## src/rtl/serdes_tx_sched.sv

```systemverilog
// Transmit-side scheduler for a shared parallel-to-serial shifter.
// Round-robin arbitration among N requesters, one word per BITS-clock slot,
// comma words for link alignment after reset/resume, idle words when nobody has data.
module serdes_tx_sched #(
    parameter int unsigned     N          = 4,
    parameter int unsigned     BITS       = 8,
    parameter int unsigned     SYNC_WORDS = 4,
    parameter logic [BITS-1:0] COMMA      = BITS'(8'hBC),
    parameter logic [BITS-1:0] IDLE_WORD  = BITS'(8'h1C),
    parameter int unsigned     IDW        = $clog2(N)
) (
    input  logic              clk,
    input  logic              rst,
    input  logic              en,
    input  logic [N-1:0]      req_valid,
    input  logic [N*BITS-1:0] req_data,
    output logic [N-1:0]      req_ready,
    output logic              ser_load,
    output logic [BITS-1:0]   ser_word,
    output logic              ser_dk,
    output logic [IDW-1:0]    gnt_id
);

    localparam int unsigned BCW = (BITS > 1) ? $clog2(BITS) : 1;
    localparam int unsigned SCW = $clog2(SYNC_WORDS + 1);

    localparam logic [BCW-1:0] BitLast   = BCW'(BITS - 1);
    localparam logic [SCW-1:0] SyncFull  = SCW'(SYNC_WORDS);
    localparam logic [SCW-1:0] SyncAfter = SCW'(SYNC_WORDS - 1);

    typedef enum logic [1:0] {
        StSync,
        StRun,
        StPause
    } state_t;

    state_t         state;
    logic [BCW-1:0] bit_cnt;
    logic [SCW-1:0] sync_cnt;
    logic [IDW-1:0] last_gnt;

    logic            slot_end;
    logic            pick_valid;
    logic [IDW-1:0]  pick_idx;
    logic [BITS-1:0] pick_word;

    assign slot_end = (bit_cnt == BitLast);

    // Round-robin search starting just after the last granted requester.
    always_comb begin
        int unsigned idx;
        idx        = 0;
        pick_valid = 1'b0;
        pick_idx   = '0;
        for (int unsigned k = 1; k <= N; k++) begin
            idx = (k + 32'(last_gnt)) % N;
            if (!pick_valid && req_valid[idx]) begin
                pick_valid = 1'b1;
                pick_idx   = IDW'(idx);
            end
        end
        pick_word = req_data[32'(pick_idx)*BITS +: BITS];
    end

    // Accept is offered only in the last clock of a RUN slot while the link is enabled.
    always_comb begin
        req_ready = '0;
        if (state == StRun && en && slot_end && pick_valid) begin
            req_ready[pick_idx] = 1'b1;
        end
    end

    // Slot sequencing, sync/pause control and the registered serializer outputs.
    always_ff @(posedge clk or negedge rst) begin
        if (!rst) begin
            state    <= StSync;
            bit_cnt  <= BitLast;
            sync_cnt <= SyncFull;
            last_gnt <= IDW'(N - 1);
            ser_load <= 1'b0;
            ser_word <= '0;
            ser_dk   <= 1'b0;
            gnt_id   <= '0;
        end else begin
            ser_load <= 1'b0;
            case (state)
                StSync, StRun: begin
                    if (slot_end) begin
                        if (en) begin
                            bit_cnt  <= '0;
                            ser_load <= 1'b1;
                            if (state == StSync) begin
                                ser_word <= COMMA;
                                ser_dk   <= 1'b0;
                                sync_cnt <= sync_cnt - SCW'(1);
                                if (sync_cnt == SCW'(1)) begin
                                    state <= StRun;
                                end
                            end else if (pick_valid) begin
                                ser_word <= pick_word;
                                ser_dk   <= 1'b1;
                                gnt_id   <= pick_idx;
                                last_gnt <= pick_idx;
                            end else begin
                                ser_word <= IDLE_WORD;
                                ser_dk   <= 1'b0;
                            end
                        end else begin
                            // Counter parks at the last bit so resume is an immediate boundary.
                            state <= StPause;
                        end
                    end else begin
                        bit_cnt <= bit_cnt + BCW'(1);
                    end
                end
                StPause: begin
                    if (en) begin
                        bit_cnt  <= '0;
                        ser_load <= 1'b1;
                        ser_word <= COMMA;
                        ser_dk   <= 1'b0;
                        sync_cnt <= SyncAfter;
                        state    <= (SYNC_WORDS == 1) ? StRun : StSync;
                    end
                end
                default: begin
                    state <= StSync;
                end
            endcase
        end
    end

endmodule

```

## config.mk

```make
export PLATFORM = ihp-sg13g2
export DESIGN_NAME = serdes_tx_sched
export DESIGN_NICKNAME = d
export VERILOG_FILES = /design/src/rtl/serdes_tx_sched.sv
export SDC_FILE = /design/constraint.sdc
export NUM_CORES = 1
export LEC_CHECK = 0
export ABC_CLOCK_PERIOD_IN_PS = 1600
export BUFFER_PORTS_ARGS = -buffer_cell sg13g2_buf_4
export CORE_MARGIN = 20
export CORE_UTILIZATION = 52
export CTS_BUF_LIST = sg13g2_buf_2 sg13g2_buf_4 sg13g2_buf_8
export CTS_CLUSTER_SIZE = 5
export DETAILED_ROUTE_END_ITERATION = 8
export MAX_ROUTING_LAYER = Metal4
export PLACE_DENSITY = 0.93
export SETUP_SLACK_MARGIN = 0.5
export SKIP_LAST_GASP = 1
export SYNTH_ARGS = -nofsm -noshare
export SYNTH_HDL_FRONTEND = slang
export SYNTH_SLANG_ARGS = --single-unit
```

## constraint.sdc

```tcl
create_clock -name clk -period 1.6 [get_ports clk]
set_input_delay 0.32 -clock clk [delete_from_list [all_inputs] [get_ports clk]]
set_output_delay 0.32 -clock clk [all_outputs]
set_load 0.05 [all_outputs]
```

==> impl_results.md, run 1 <==
* Gate power share at approximately 54%
* Final nets at between 200 and 300
* Most frequent CP cell: buf_1
* Clk sinks at 22
* Worst-Skew Late Latency at 0.21 ns
* Syn Inst Count at 138
* Pins over their fanout limit at 0
* CP arrival at approximately 1.8 ns
* Syn_area_per_cell at between 15 and 20 µm²
* Vias in the first global route at about 1500
* Failing checks: setup timing
* Hold buffers post-CTS at 0
* RR Endpoint: bit_cnt[2]
* Clock transition at path regs at 0.08 ns
* Startpoint type of the worst setup path: register
* Area of the multi-input gates at 1200 µm²
* Clock root cell: buf_2
* Metal2 wire length at 4180 µm
* Slew Viols, Final at 0
* Status: finished with violations
* Hold crit path type: input port to register
* Initial antenna violation count at 0
* Worst Path Required at 1.68 ns
* Crit. path cell count at 19
* Overall die width at 108 µm
* Final worst slack at -0.114 ns
* Largest cells by area after synthesis: dfrbpq_1, mux4_1, a21oi_1
* Critical Path, Cell by Cell: nor3_2, buf_1, buf_1, buf_1, buf_1, buf_1, buf_1, buf_1, buf_1, buf_1, buf_1, buf_1, buf_1, buf_1, buf_1, buf_1, buf_1, buf_1, o21ai_1
* NetSw at approximately 0.0011 W
* YS warnings at 1
* DR WL/cell at approximately 36 µm
* Cell family with most CP delay: buffers and inverters
* # rows at 17
* Int Power at just under 0.002 W
* CTS Buffer Depth at 2
* Die span in y at 108 µm
* Area Growth Syn to Fin at 60.3%
* Min-Delay Startpoint: en
* R2r worst-path depth at 19
* Slowest stage cell, crit path: dfrbpq_1
* Post-synth top cells: dfrbpq_1, a21oi_1, inv_1, nor2_1
* Worst path bufs/invs at 17
* Tot GR Track Use at a little under an eighth
* Max transition margin at 90.8%
* Final period util at 107%
* Routed Metal3 length at roughly 3700 µm
* Post-DRT Antenna Nets at 0
* Vias per cell at 6.71
* Lkg Pwr at 78.2 nW
* Num CTS Buffers at 5
* # DRC at 0
* Initial Utilization at 55.7%
* Reg power frac at 39.9%
* First-pass GRT wire length at 10600 µm
* Post-Layout Inst Area at 3880 µm²
* Largest net degree at the start of global routing at 9
* Post-route minimum period at ~1.7 ns
* Top-count cell post-synth: dfrbpq_1
* Final TNS setup at -0.173 ns
* # diodes at 0
* RSZ-0062 raised after global routing: true
* Clock Skews at 0.0133 ns
* Seq cells post-synth at 22
* R2r startpoint: state[1]
* Leading area contributor after synthesis: dfrbpq_1
* Ratio of cells with drive above 1 in the final layout at 41.4%
* Hold EP: state[1]
* Sequential cell area at roughly 1100 µm²
* CTS tree: done
* Cell Area, Synth at 2420 µm²
* Ports at 55
* Switching Share at 35.4%
* CP max FO at 3
* H-Tree Depth at 2
* First DRT Iteration DRCs at between 200 and 300
* Mapped Nets at between 150 and 200
* First drt pass iteration count at 4
* Remaining Overflow, GRT at 0
* Peak supply drop at 4.24 mV
* Clock share of power at 6.7%
* Core ar. at 4350 µm²
* DP HPWL at 4680 µm
* Placed Area at 3170 µm²
* CP peak stage delay at 0.22 ns
* Fillers at roughly 100
* Final Hold Viols at 0
* Critical Path End Type: register
* Final setup fails at 3
* Crit Path Class: register to register
* Max-cap violations at 0
* Ys flop type: dfrbpq_1
* IO Port Bufs at 54
* Worst-Margin Slew at 0.231 ns
* Synth cell types at 23
* Area share of the largest cell type after synthesis at 44.5%
* Die ar. at roughly 12000 µm²
* Register-to-register setup slack at -0.11 ns
* Total routed wirelength at 8980 µm
* Max Fclk at 583 MHz
* # Taps at 0
* Final Util at 89.3%
* Part of the Yosys area used for sequential elements at 44.5%
* Vias at 1684
* Pwr dens at 776 nW/µm²
* Hold path cells at 2
* Global placer's final weighted congestion at between 0.7 and 0.8
* Metal4 WL at 1050 µm
[flip-flops by register name (all words and copies together), names as in the netlist]
register / count
ser_word: 8
ser_dk: 1
sync_cnt: 3
gnt_id: 2
bit_cnt: 3
last_gnt: 2
state: 2
ser_load: 1
[cells by family (layout without fill, tap and decap cells)]
logic type	Yosys count	count (layout)	synth area share (%)
multiplexers	12	12	13.9
flip-flops	22	22	44.5
AO/OA/AOI/OAI	34	34	14.7
AND/OR/NAND/NOR	47	47	16.8
buffers and inverters	23	136	10.1
[worst max-delay path by stage]
| stage | start | end | slack (ns) |
|---|---|---|---|
| finish | state[1] | bit_cnt[2] | -0.11 |
| detailed placement | en | req_ready[3] | 0.07 |
| global placement | en | req_ready[3] | 0.14 |
| CTS | bit_cnt[1] | req_ready[0] | 0.13 |
| global route | state[1] | bit_cnt[2] | -0.21 |
| floorplan | state[1] | req_ready[0] | 0.22 |
[power by group through the flow]
stage               clock network [W]  registers (W)  logic [W]
floorplan                           0        0.00136   0.000619
global placement                    0        0.00118    0.00103
detailed placement                  0        0.00119    0.00107
CTS                          0.000182        0.00118    0.00129
global route                 0.000225        0.00121    0.00169
finish                       0.000201        0.00120    0.00161
[layout by cell type, fill, tap and decap left out, drive strengths merged, types with 4 or more instances in the layout]
master and instances:
buf 120, dfrbpq 22, inv 16, a21oi 15, nor2 14, a21o 8, nor3 8, mux2 6
o21ai 6, mux4 6, nor2b 6, nand2b 5, or2 4
[area by class of cell]
type / count / share of cell area [%]
repair buffers: 115 / 37.7
multi-input cells: 93 / 30.9
flip-flops and latches: 22 / 27.9
inverters: 14 / 1.96
clock buffers: 5 / 1.17
clock inverters: 2 / 0.280
[per-layer routing]
metal	up-vias	part of all wire, %	global-route usage, %
Metal5	-	0	-
Metal3	137	42	12.0
Metal4	0	12	0.405
Metal1	728	-	-
Metal2	819	47	22.0
[metrics by stage]
stage,cells,total power (W),setup slack (ns),hold WS [ns]
after floorplan,138,0.00198,0.222,0.293
after global placement,197,0.00221,0.138,0.283
after detailed placement,197,0.00226,0.0748,0.291
after CTS,236,0.00265,0.132,0.274
after global routing,251,0.00313,-0.210,0.238
final,251,0.00301,-0.114,0.260
[worst register-to-register path, stage delays in order, from the launching register on]
cell and delay (ns):
dfrbpq_1 0.22, nor3_2 0.09, buf_1 0.09, buf_1 0.07, buf_1 0.07, buf_1 0.06, buf_1 0.08, buf_1 0.07
buf_1 0.07, buf_1 0.06, buf_1 0.08, buf_1 0.08, buf_1 0.07, buf_1 0.06, buf_1 0.06, buf_1 0.07
buf_1 0.06, buf_1 0.07, buf_1 0.09, o21ai_1 0.07
[timing repair]
item | CTS | global route
setup endpoints to repair | 18 | 21
gates resized for setup | 30 | 26
setup buffers | 32 | 15
pin swaps | 4 | 9
Power figures use the tool's default switching activity.
==> run 2, diff against run 1 <==
- ABC_AREA: unset -> 1
- CORE_UTILIZATION: 52 -> 54
==> impl_results.md, run 2 <==
* Max-cap violations at 0 (unchanged)
* Top-count cell post-synth: nand2_1
* Num CTS Buffers at 5 (unchanged)
* Syn_area_per_cell at 12.5 µm² (-29%)
* First DRT Iteration DRCs at 136 (-48%)
* Tot GR Track Use at 10.9% (-0.62 points)
* # Taps at 0 (unchanged)
* Global placer's final weighted congestion at 0.743 (-4.5%)
* Clock Skews at 0.00839 ns (-0.00491 ns)
* Ratio of cells with drive above 1 in the final layout at 46.1% (+4.7 points)
* Final std cells w/o fill at 332 (+32%)
* Clock transition at path regs at 0.04 ns (-0.04 ns)
* Final nets at 370 (+28%)
* Mapped Nets at 265 (+50%)
* Cell Area, Synth at 2830 µm² (+17%)
* Part of the Yosys area used for sequential elements at 38.2% (-6.3 points)
* First-pass GRT wire length at 10900 µm (+2.9%)
* CTS Buffer Depth at 2 (unchanged)
* Peak supply drop at 11.3 mV (+170%)
* Critical Path End Type: primary output
* Total routed wirelength at 8210 µm (-8.5%)
* Ys flop type: dfrbpq_1
* Synth cell types at 26 (+13%)
* Final worst slack at -0.131 ns (-0.0172 ns)
* Slew Viols, Final at 0 (unchanged)
* IO Port Bufs at 54 (unchanged)
* Vias per cell at 5.89 (-12%)
* Pwr dens at 976 nW/µm² (+26%)
* Startpoint type of the worst setup path: register
* CP peak stage delay at 0.25 ns (+0.03 ns)
* Number of instances in the placed design at 292 (+48%)
* Overall power at 0.00423 W (+40%)
* Die span in y at 112 µm (+3.7%)
* Final Hold Viols at 0 (unchanged)
* Most frequent CP cell: nand2_2
* Leading area contributor after synthesis: dfrbpq_1
* Critical Path, Cell by Cell: buf_2, buf_1, nand2_2, nand2_2, nand2_1, nand2_1, nand2_2, nand3_1, nand2_2, nor2_2, inv_2, nor2_2, buf_8
* Clock root cell: buf_4
* Metal2 wire length at 4230 µm (+1.0%)
* Largest register FFs at 8 (unchanged)
* DR WL/cell at 24.7 µm (-31%)
* Reg with most FFs: ser_word
* Initial antenna violation count at 0 (unchanged)
* Largest net degree at the start of global routing at 9 (unchanged)
* Worst Path Required at 1.28 ns (-0.40 ns)
* Worst-Margin Slew at 0.216 ns (-0.0158 ns)
* RSZ-0062 raised after global routing: true
* Slowest stage cell, crit path: dfrbpq_2
* Lkg Pwr at 83.2 nW (+6.3%)
* Most frequent cells in the layout: buf_4, nand2_1, nand2_2
* H-Tree Depth at 2 (unchanged)
* Worst-Skew Late Latency at 0.19 ns (-0.02 ns)
* YS warnings at 1 (unchanged)
* Largest cells by area after synthesis: dfrbpq_1, nand2_1, nor2_1
* Seq cells post-synth at 22 (unchanged)
* CP arrival at 1.41 ns (-0.39 ns)
* Die ar. at 12600 µm² (+7.6%)
* CP max FO at 7 (+4)
* Crit Path Class: register to primary output
* Failing checks: setup timing
* Final TNS setup at -0.701 ns (-0.528 ns)
* Area Growth Syn to Fin at 53.4%
* Final period util at 108% (+1.1 points)
* Remaining Overflow, GRT at 0 (unchanged)
* Area share of the largest cell type after synthesis at 38.2% (-6.3 points)
* Ports at 55 (unchanged)
* Commonest non-fill, non-tap cell in the layout: buf_4
* Clk sinks at 22 (unchanged)
* Metal4 WL at 675 µm (-36%)
* Final setup fails at 12 (+9)
* Status: finished with violations
* Register-to-register setup slack at -0.10 ns (about the same)
* Post-DRT Antenna Nets at 0 (unchanged)
* Routed Metal3 length at 3310 µm (-12%)
* Vias at 1956 (+16%)
* DP HPWL at 5380 µm (+15%)
* Hold crit path type: register to register
* Post-Place Setup Slack at 0.0403 ns (-0.0345 ns)
* Core ar. at 4900 µm² (+13%)
* # rows at 18 (+1)
* Post-route minimum period at 1.73 ns (+0.0172 ns)
* Vias in the first global route at 1744 (+16%)
* Overall die width at 112 µm (+3.7%)
* Max Fclk at 578 MHz (-1.0%)
* Pins over their fanout limit at 0 (unchanged)
* Initial Utilization at 57.7% (+1.9 points)
* Syn Inst Count at 226 (+64%)
* CTS tree: done
* Post-synth top cells: nand2_1, nor2_1, dfrbpq_1
* Top flop regs: ser_word x8, bit_cnt x3, sync_cnt x3
* Max transition margin at 91.4% (+0.63 points)
* # DRC at 0 (unchanged)
* # diodes at 0 (unchanged)
* First drt pass iteration count at 4 (unchanged)
-- run 2: cell types whose count changed after synthesis, moves of 6 or more --
cell | previous run | this run
nand2_1 | 3 | 65
nor2_1 | 14 | 29
nand3_1 | 1 | 15
nand2_2 | 0 | 9
a21oi_1 | 15 | 8
inv_1 | 14 | 20
mux2_1 | 6 | 0
mux4_1 | 6 | 0
-- run 2: worst paths after layout --
kind	startpoint	end	cells after the start
min	ser_word[6]	ser_word[6]	2
min in group asynchronous	rst	bit_cnt[1]	1
max reg2reg	last_gnt[0]	ser_word[7]	16
max in group asynchronous	rst	ser_word[1]	3
max	last_gnt[0]	req_ready[2]	13
min reg2reg	ser_word[6]	ser_word[6]	2
-- run 2: per-stage QoR --
step	utilization (%)	hold WS [ns]	instance area, µm²
floorplan	-	0.286	2940
global placement	76.6	0.287	3750
detailed placement	76.6	0.292	3750
CTS	83.2	0.304	4080
global route	88.4	0.325	4330
finish	88.4	0.313	4330
-- run 2: final cells by class --
type	count	area, µm²
Clock inverter	2	10.9
Sequential cell	22	1080
Inverter	24	161
Timing Repair Buffer	102	1320
Multi-Input combinational cell	176	1680
Fill cell	152	566
Clock buffer	6	81.6
-- run 2: worst max-delay path: cells and delay by family, from the launching register on --
kind	cells	cell delay (ns)
DFF	1	0.25
and+or+nand+nor	9	0.65
buffers and inverters	4	0.33
-- run 2: cell families (layout without fill, tap and decap cells) --
kind of cell           after synthesis  after routing  synth area share (%)
XOR/XNOR                             2              2                  1.03
flip-flops                          22             22                  38.2
AND/OR/NAND/NOR                    148            148                  43.9
AO/OA/AOI/OAI                       26             26                  8.99
buffers and inverters               28            134                  7.90
-- run 2: routing by layer --
metal,part of all wire [%],vias up,GRT usage (%)
Metal1,-,952,-
Metal2,51,877,20.4
Metal3,40,127,11.8
Metal4,8.2,0,0.233
Metal5,0,-,-
-- run 2: where the power goes --
part,switching [W],internal [W]
registers,0.000139,0.00109
clock network,0.000120,0.000131
logic,0.00157,0.00118
total,0.00183,0.00240
-- run 2: repair_timing --
action,in CTS,in global routing
setup endpoints to repair,19,20
gates resized for setup,25,21
hold buffers,0,0
pin swaps,13,21
setup buffers,14,18
==> run 3, diff against run 2 <==
- ABC_CLOCK_PERIOD_IN_PS: 1600 -> 1850
- CELL_PAD_IN_SITES_DETAIL_PLACEMENT: unset -> 0
- CELL_PAD_IN_SITES_GLOBAL_PLACEMENT: unset -> 2
- CORE_UTILIZATION: 54 -> 31
- PLACE_DENSITY: 0.93 -> 0.92
- clock period: 1.6 -> 1.85 ns (I/O delays scaled with it)
==> impl_results.md, run 3 (synthesis results as in run 2) <==
* Status: complete, no violations
* Slowest stage cell, crit path: dfrbpq_2
* Clk sinks at 22 (unchanged)
* Largest register FFs at 8 (unchanged)
* Max transition margin at 91.5% (+0.11 points)
* RSZ-0062 raised after global routing: true
* Commonest non-fill, non-tap cell in the layout: buf_4
* Register-to-register setup slack at 0.19 ns (+0.29 ns)
* Worst-Margin Slew at 0.213 ns (-0.00270 ns)
* Reg with most FFs: ser_word
* # Taps at 0 (unchanged)
* Vias in the first global route at 1798 (+3.1%)
* CTS tree: done
* Most frequent CP cell: buf_8
* IO Port Bufs at 54 (unchanged)
* Worst-Skew Late Latency at 0.19 ns (about the same)
* Global placer's final weighted congestion at 0.699 (-5.9%)
* Remaining Overflow, GRT at 0 (unchanged)
* Final TNS setup at 0 ns (+0.701 ns)
* First-pass GRT wire length at 10600 µm (-2.8%)
* Top flop regs: ser_word x8, bit_cnt x3, sync_cnt x3
* Lkg Pwr at 300 nW (+260%)
* # DRC at 0 (unchanged)
* Hold Slack at 0.304 ns (-0.00988 ns)
* Pwr dens at 833 nW/µm² (-15%)
* Post-DRT Antenna Nets at 0 (unchanged)
* First drt pass iteration count at 4 (unchanged)
* Metal4 WL at 24 µm (-96%)
* Overall power at 0.00356 W (-16%)
* Vias per cell at 5.11 (-13%)
* Area of the multi-input gates at 1680 µm² (+0.11%)
* Worst Path Required at 1.48 ns (+0.20 ns)
* Startpoint type of the worst setup path: register
* Routed Metal3 length at 3230 µm (-2.7%)
* CP peak stage delay at 0.23 ns (-0.02 ns)
* Max-cap violations at 0 (unchanged)
* CP arrival at 1.37 ns (-0.04 ns)
* Initial Utilization at 32.8% (-25 points)
* Slew Viols, Final at 0 (unchanged)
* Initial antenna violation count at 0 (unchanged)
* Pins over their fanout limit at 0 (unchanged)
* Sequential cell area at 1090 µm² (+0.17%)
* Clock Skews at 0.00676 ns (-0.00163 ns)
* Overall die width at 135 µm (+21%)
* Total routed wirelength at 6900 µm (-16%)
* Ratio of cells with drive above 1 in the final layout at 44.5% (-1.6 points)
* Placed Area at 3710 µm² (-1.1%)
* # diodes at 0 (unchanged)
* Critical Path End Type: primary output
* Vias at 1675 (-14%)
* Tot GR Track Use at 7.22% (-3.7 points)
* Hold buffers post-CTS at 0 (unchanged)
* Final nets at 366 (-1.1%)
* Clock transition at path regs at 0.04 ns (about the same)
* Clock root cell: buf_4
* Final Hold Viols at 0 (unchanged)
* Core ar. at 8620 µm² (+76%)
* Die span in y at 135 µm (+21%)
* DR WL/cell at 21.0 µm (-15%)
* Final period util at 93.9%
* Crit Path Class: register to primary output
* DP HPWL at 5380 µm (about the same)
* Post-route minimum period at 1.74 ns
* # rows at 24 (+6)
* Largest net degree at the start of global routing at 9 (unchanged)
* Fillers at 542 (+260%)
* Metal2 wire length at 3650 µm (-14%)
* Cell family with most CP delay: buffers and inverters
* Critical Path, Cell by Cell: buf_8, xnor2_1, nor2_1, o21ai_1, nand3_1, buf_1, buf_2, nor3_2, buf_8
* Peak supply drop at 8.25 mV (-27%)
* Die ar. at 18300 µm² (+45%)
* Post-Layout Inst Area at 4270 µm² (-1.3%)
* Final setup fails at 0 (-12)
* CP max FO at 3 (-4)
* H-Tree Depth at 2 (unchanged)
* CTS Buffer Depth at 2 (unchanged)
* Hold crit path type: register to register
* Ports at 55 (unchanged)
* Max Fclk at 576 MHz
* Most frequent cells in the layout: buf_4, nand2_1, nand2_2
* Num CTS Buffers at 5 (unchanged)
* Area Growth Syn to Fin at 51.3%
* First DRT Iteration DRCs at 44 (-68%)
* Worst path bufs/invs at 4 (unchanged)
==> run 3: cell types whose count changed in the layout (fill, tap and decap cells not counted), sizes merged <==
cell | before | now
buf | 108 | 104
==> run 3: per-stage QoR <==
stage                     setup WS (ns)  utilization [%]  std cells
after floorplan                   0.308                -        226
after global placement            0.142             43.0        288
after detailed placement          0.152             43.0        288
after CTS                         0.170             47.6        315
after global routing            0.00891             49.6        328
final                             0.113             49.6        328
==> run 3: cell type report <==
type / instances / area share [%]
Inverter: 24 / 3.65
Clock inverter: 2 / 0.255
Timing Repair Buffer: 98 / 29.5
Multi-Input combinational cell: 176 / 39.3
Sequential cell: 22 / 25.4
Clock buffer: 6 / 1.91
==> run 3: path summary, 6_finish.rpt <==
path | start | end | cells after the start
hold / removal | ser_word[6] | ser_word[6] | 2
min in group asynchronous | rst | bit_cnt[0] | 1
max in group asynchronous | rst | sync_cnt[0] | 2
setup / recovery | last_gnt[0] | req_ready[0] | 9
setup reg to reg | last_gnt[0] | ser_word[4] | 19
hold reg to reg | ser_word[6] | ser_word[6] | 2
==> run 3: repair_timing <==
action / 4_1_cts / 5_1_grt
gates resized for setup: 20 / 21
setup buffers: 19 / 13
gates cloned: 0 / 0
endpoints found under the setup margin: 16 / 17
pin swaps: 14 / 23
==> run 3: power breakdown <==
part | internal [W] | switching (W)
clock network | 0.000113 | 0.000104
logic | 0.00103 | 0.00126
registers | 0.000946 | 0.000105
==> run 3: metal layers <==
layer	part of all wire [%]	track usage [%]
Metal5	0	-
Metal4	0.35	0
Metal3	47	9.00
Metal2	53	12.1
==> run 3: worst min-delay path, delay by kind of cell, from the launching register on <==
kind / cells / cell delay (ns)
and+or+nand+nor: 2 / 0.09
DFF: 1 / 0.18
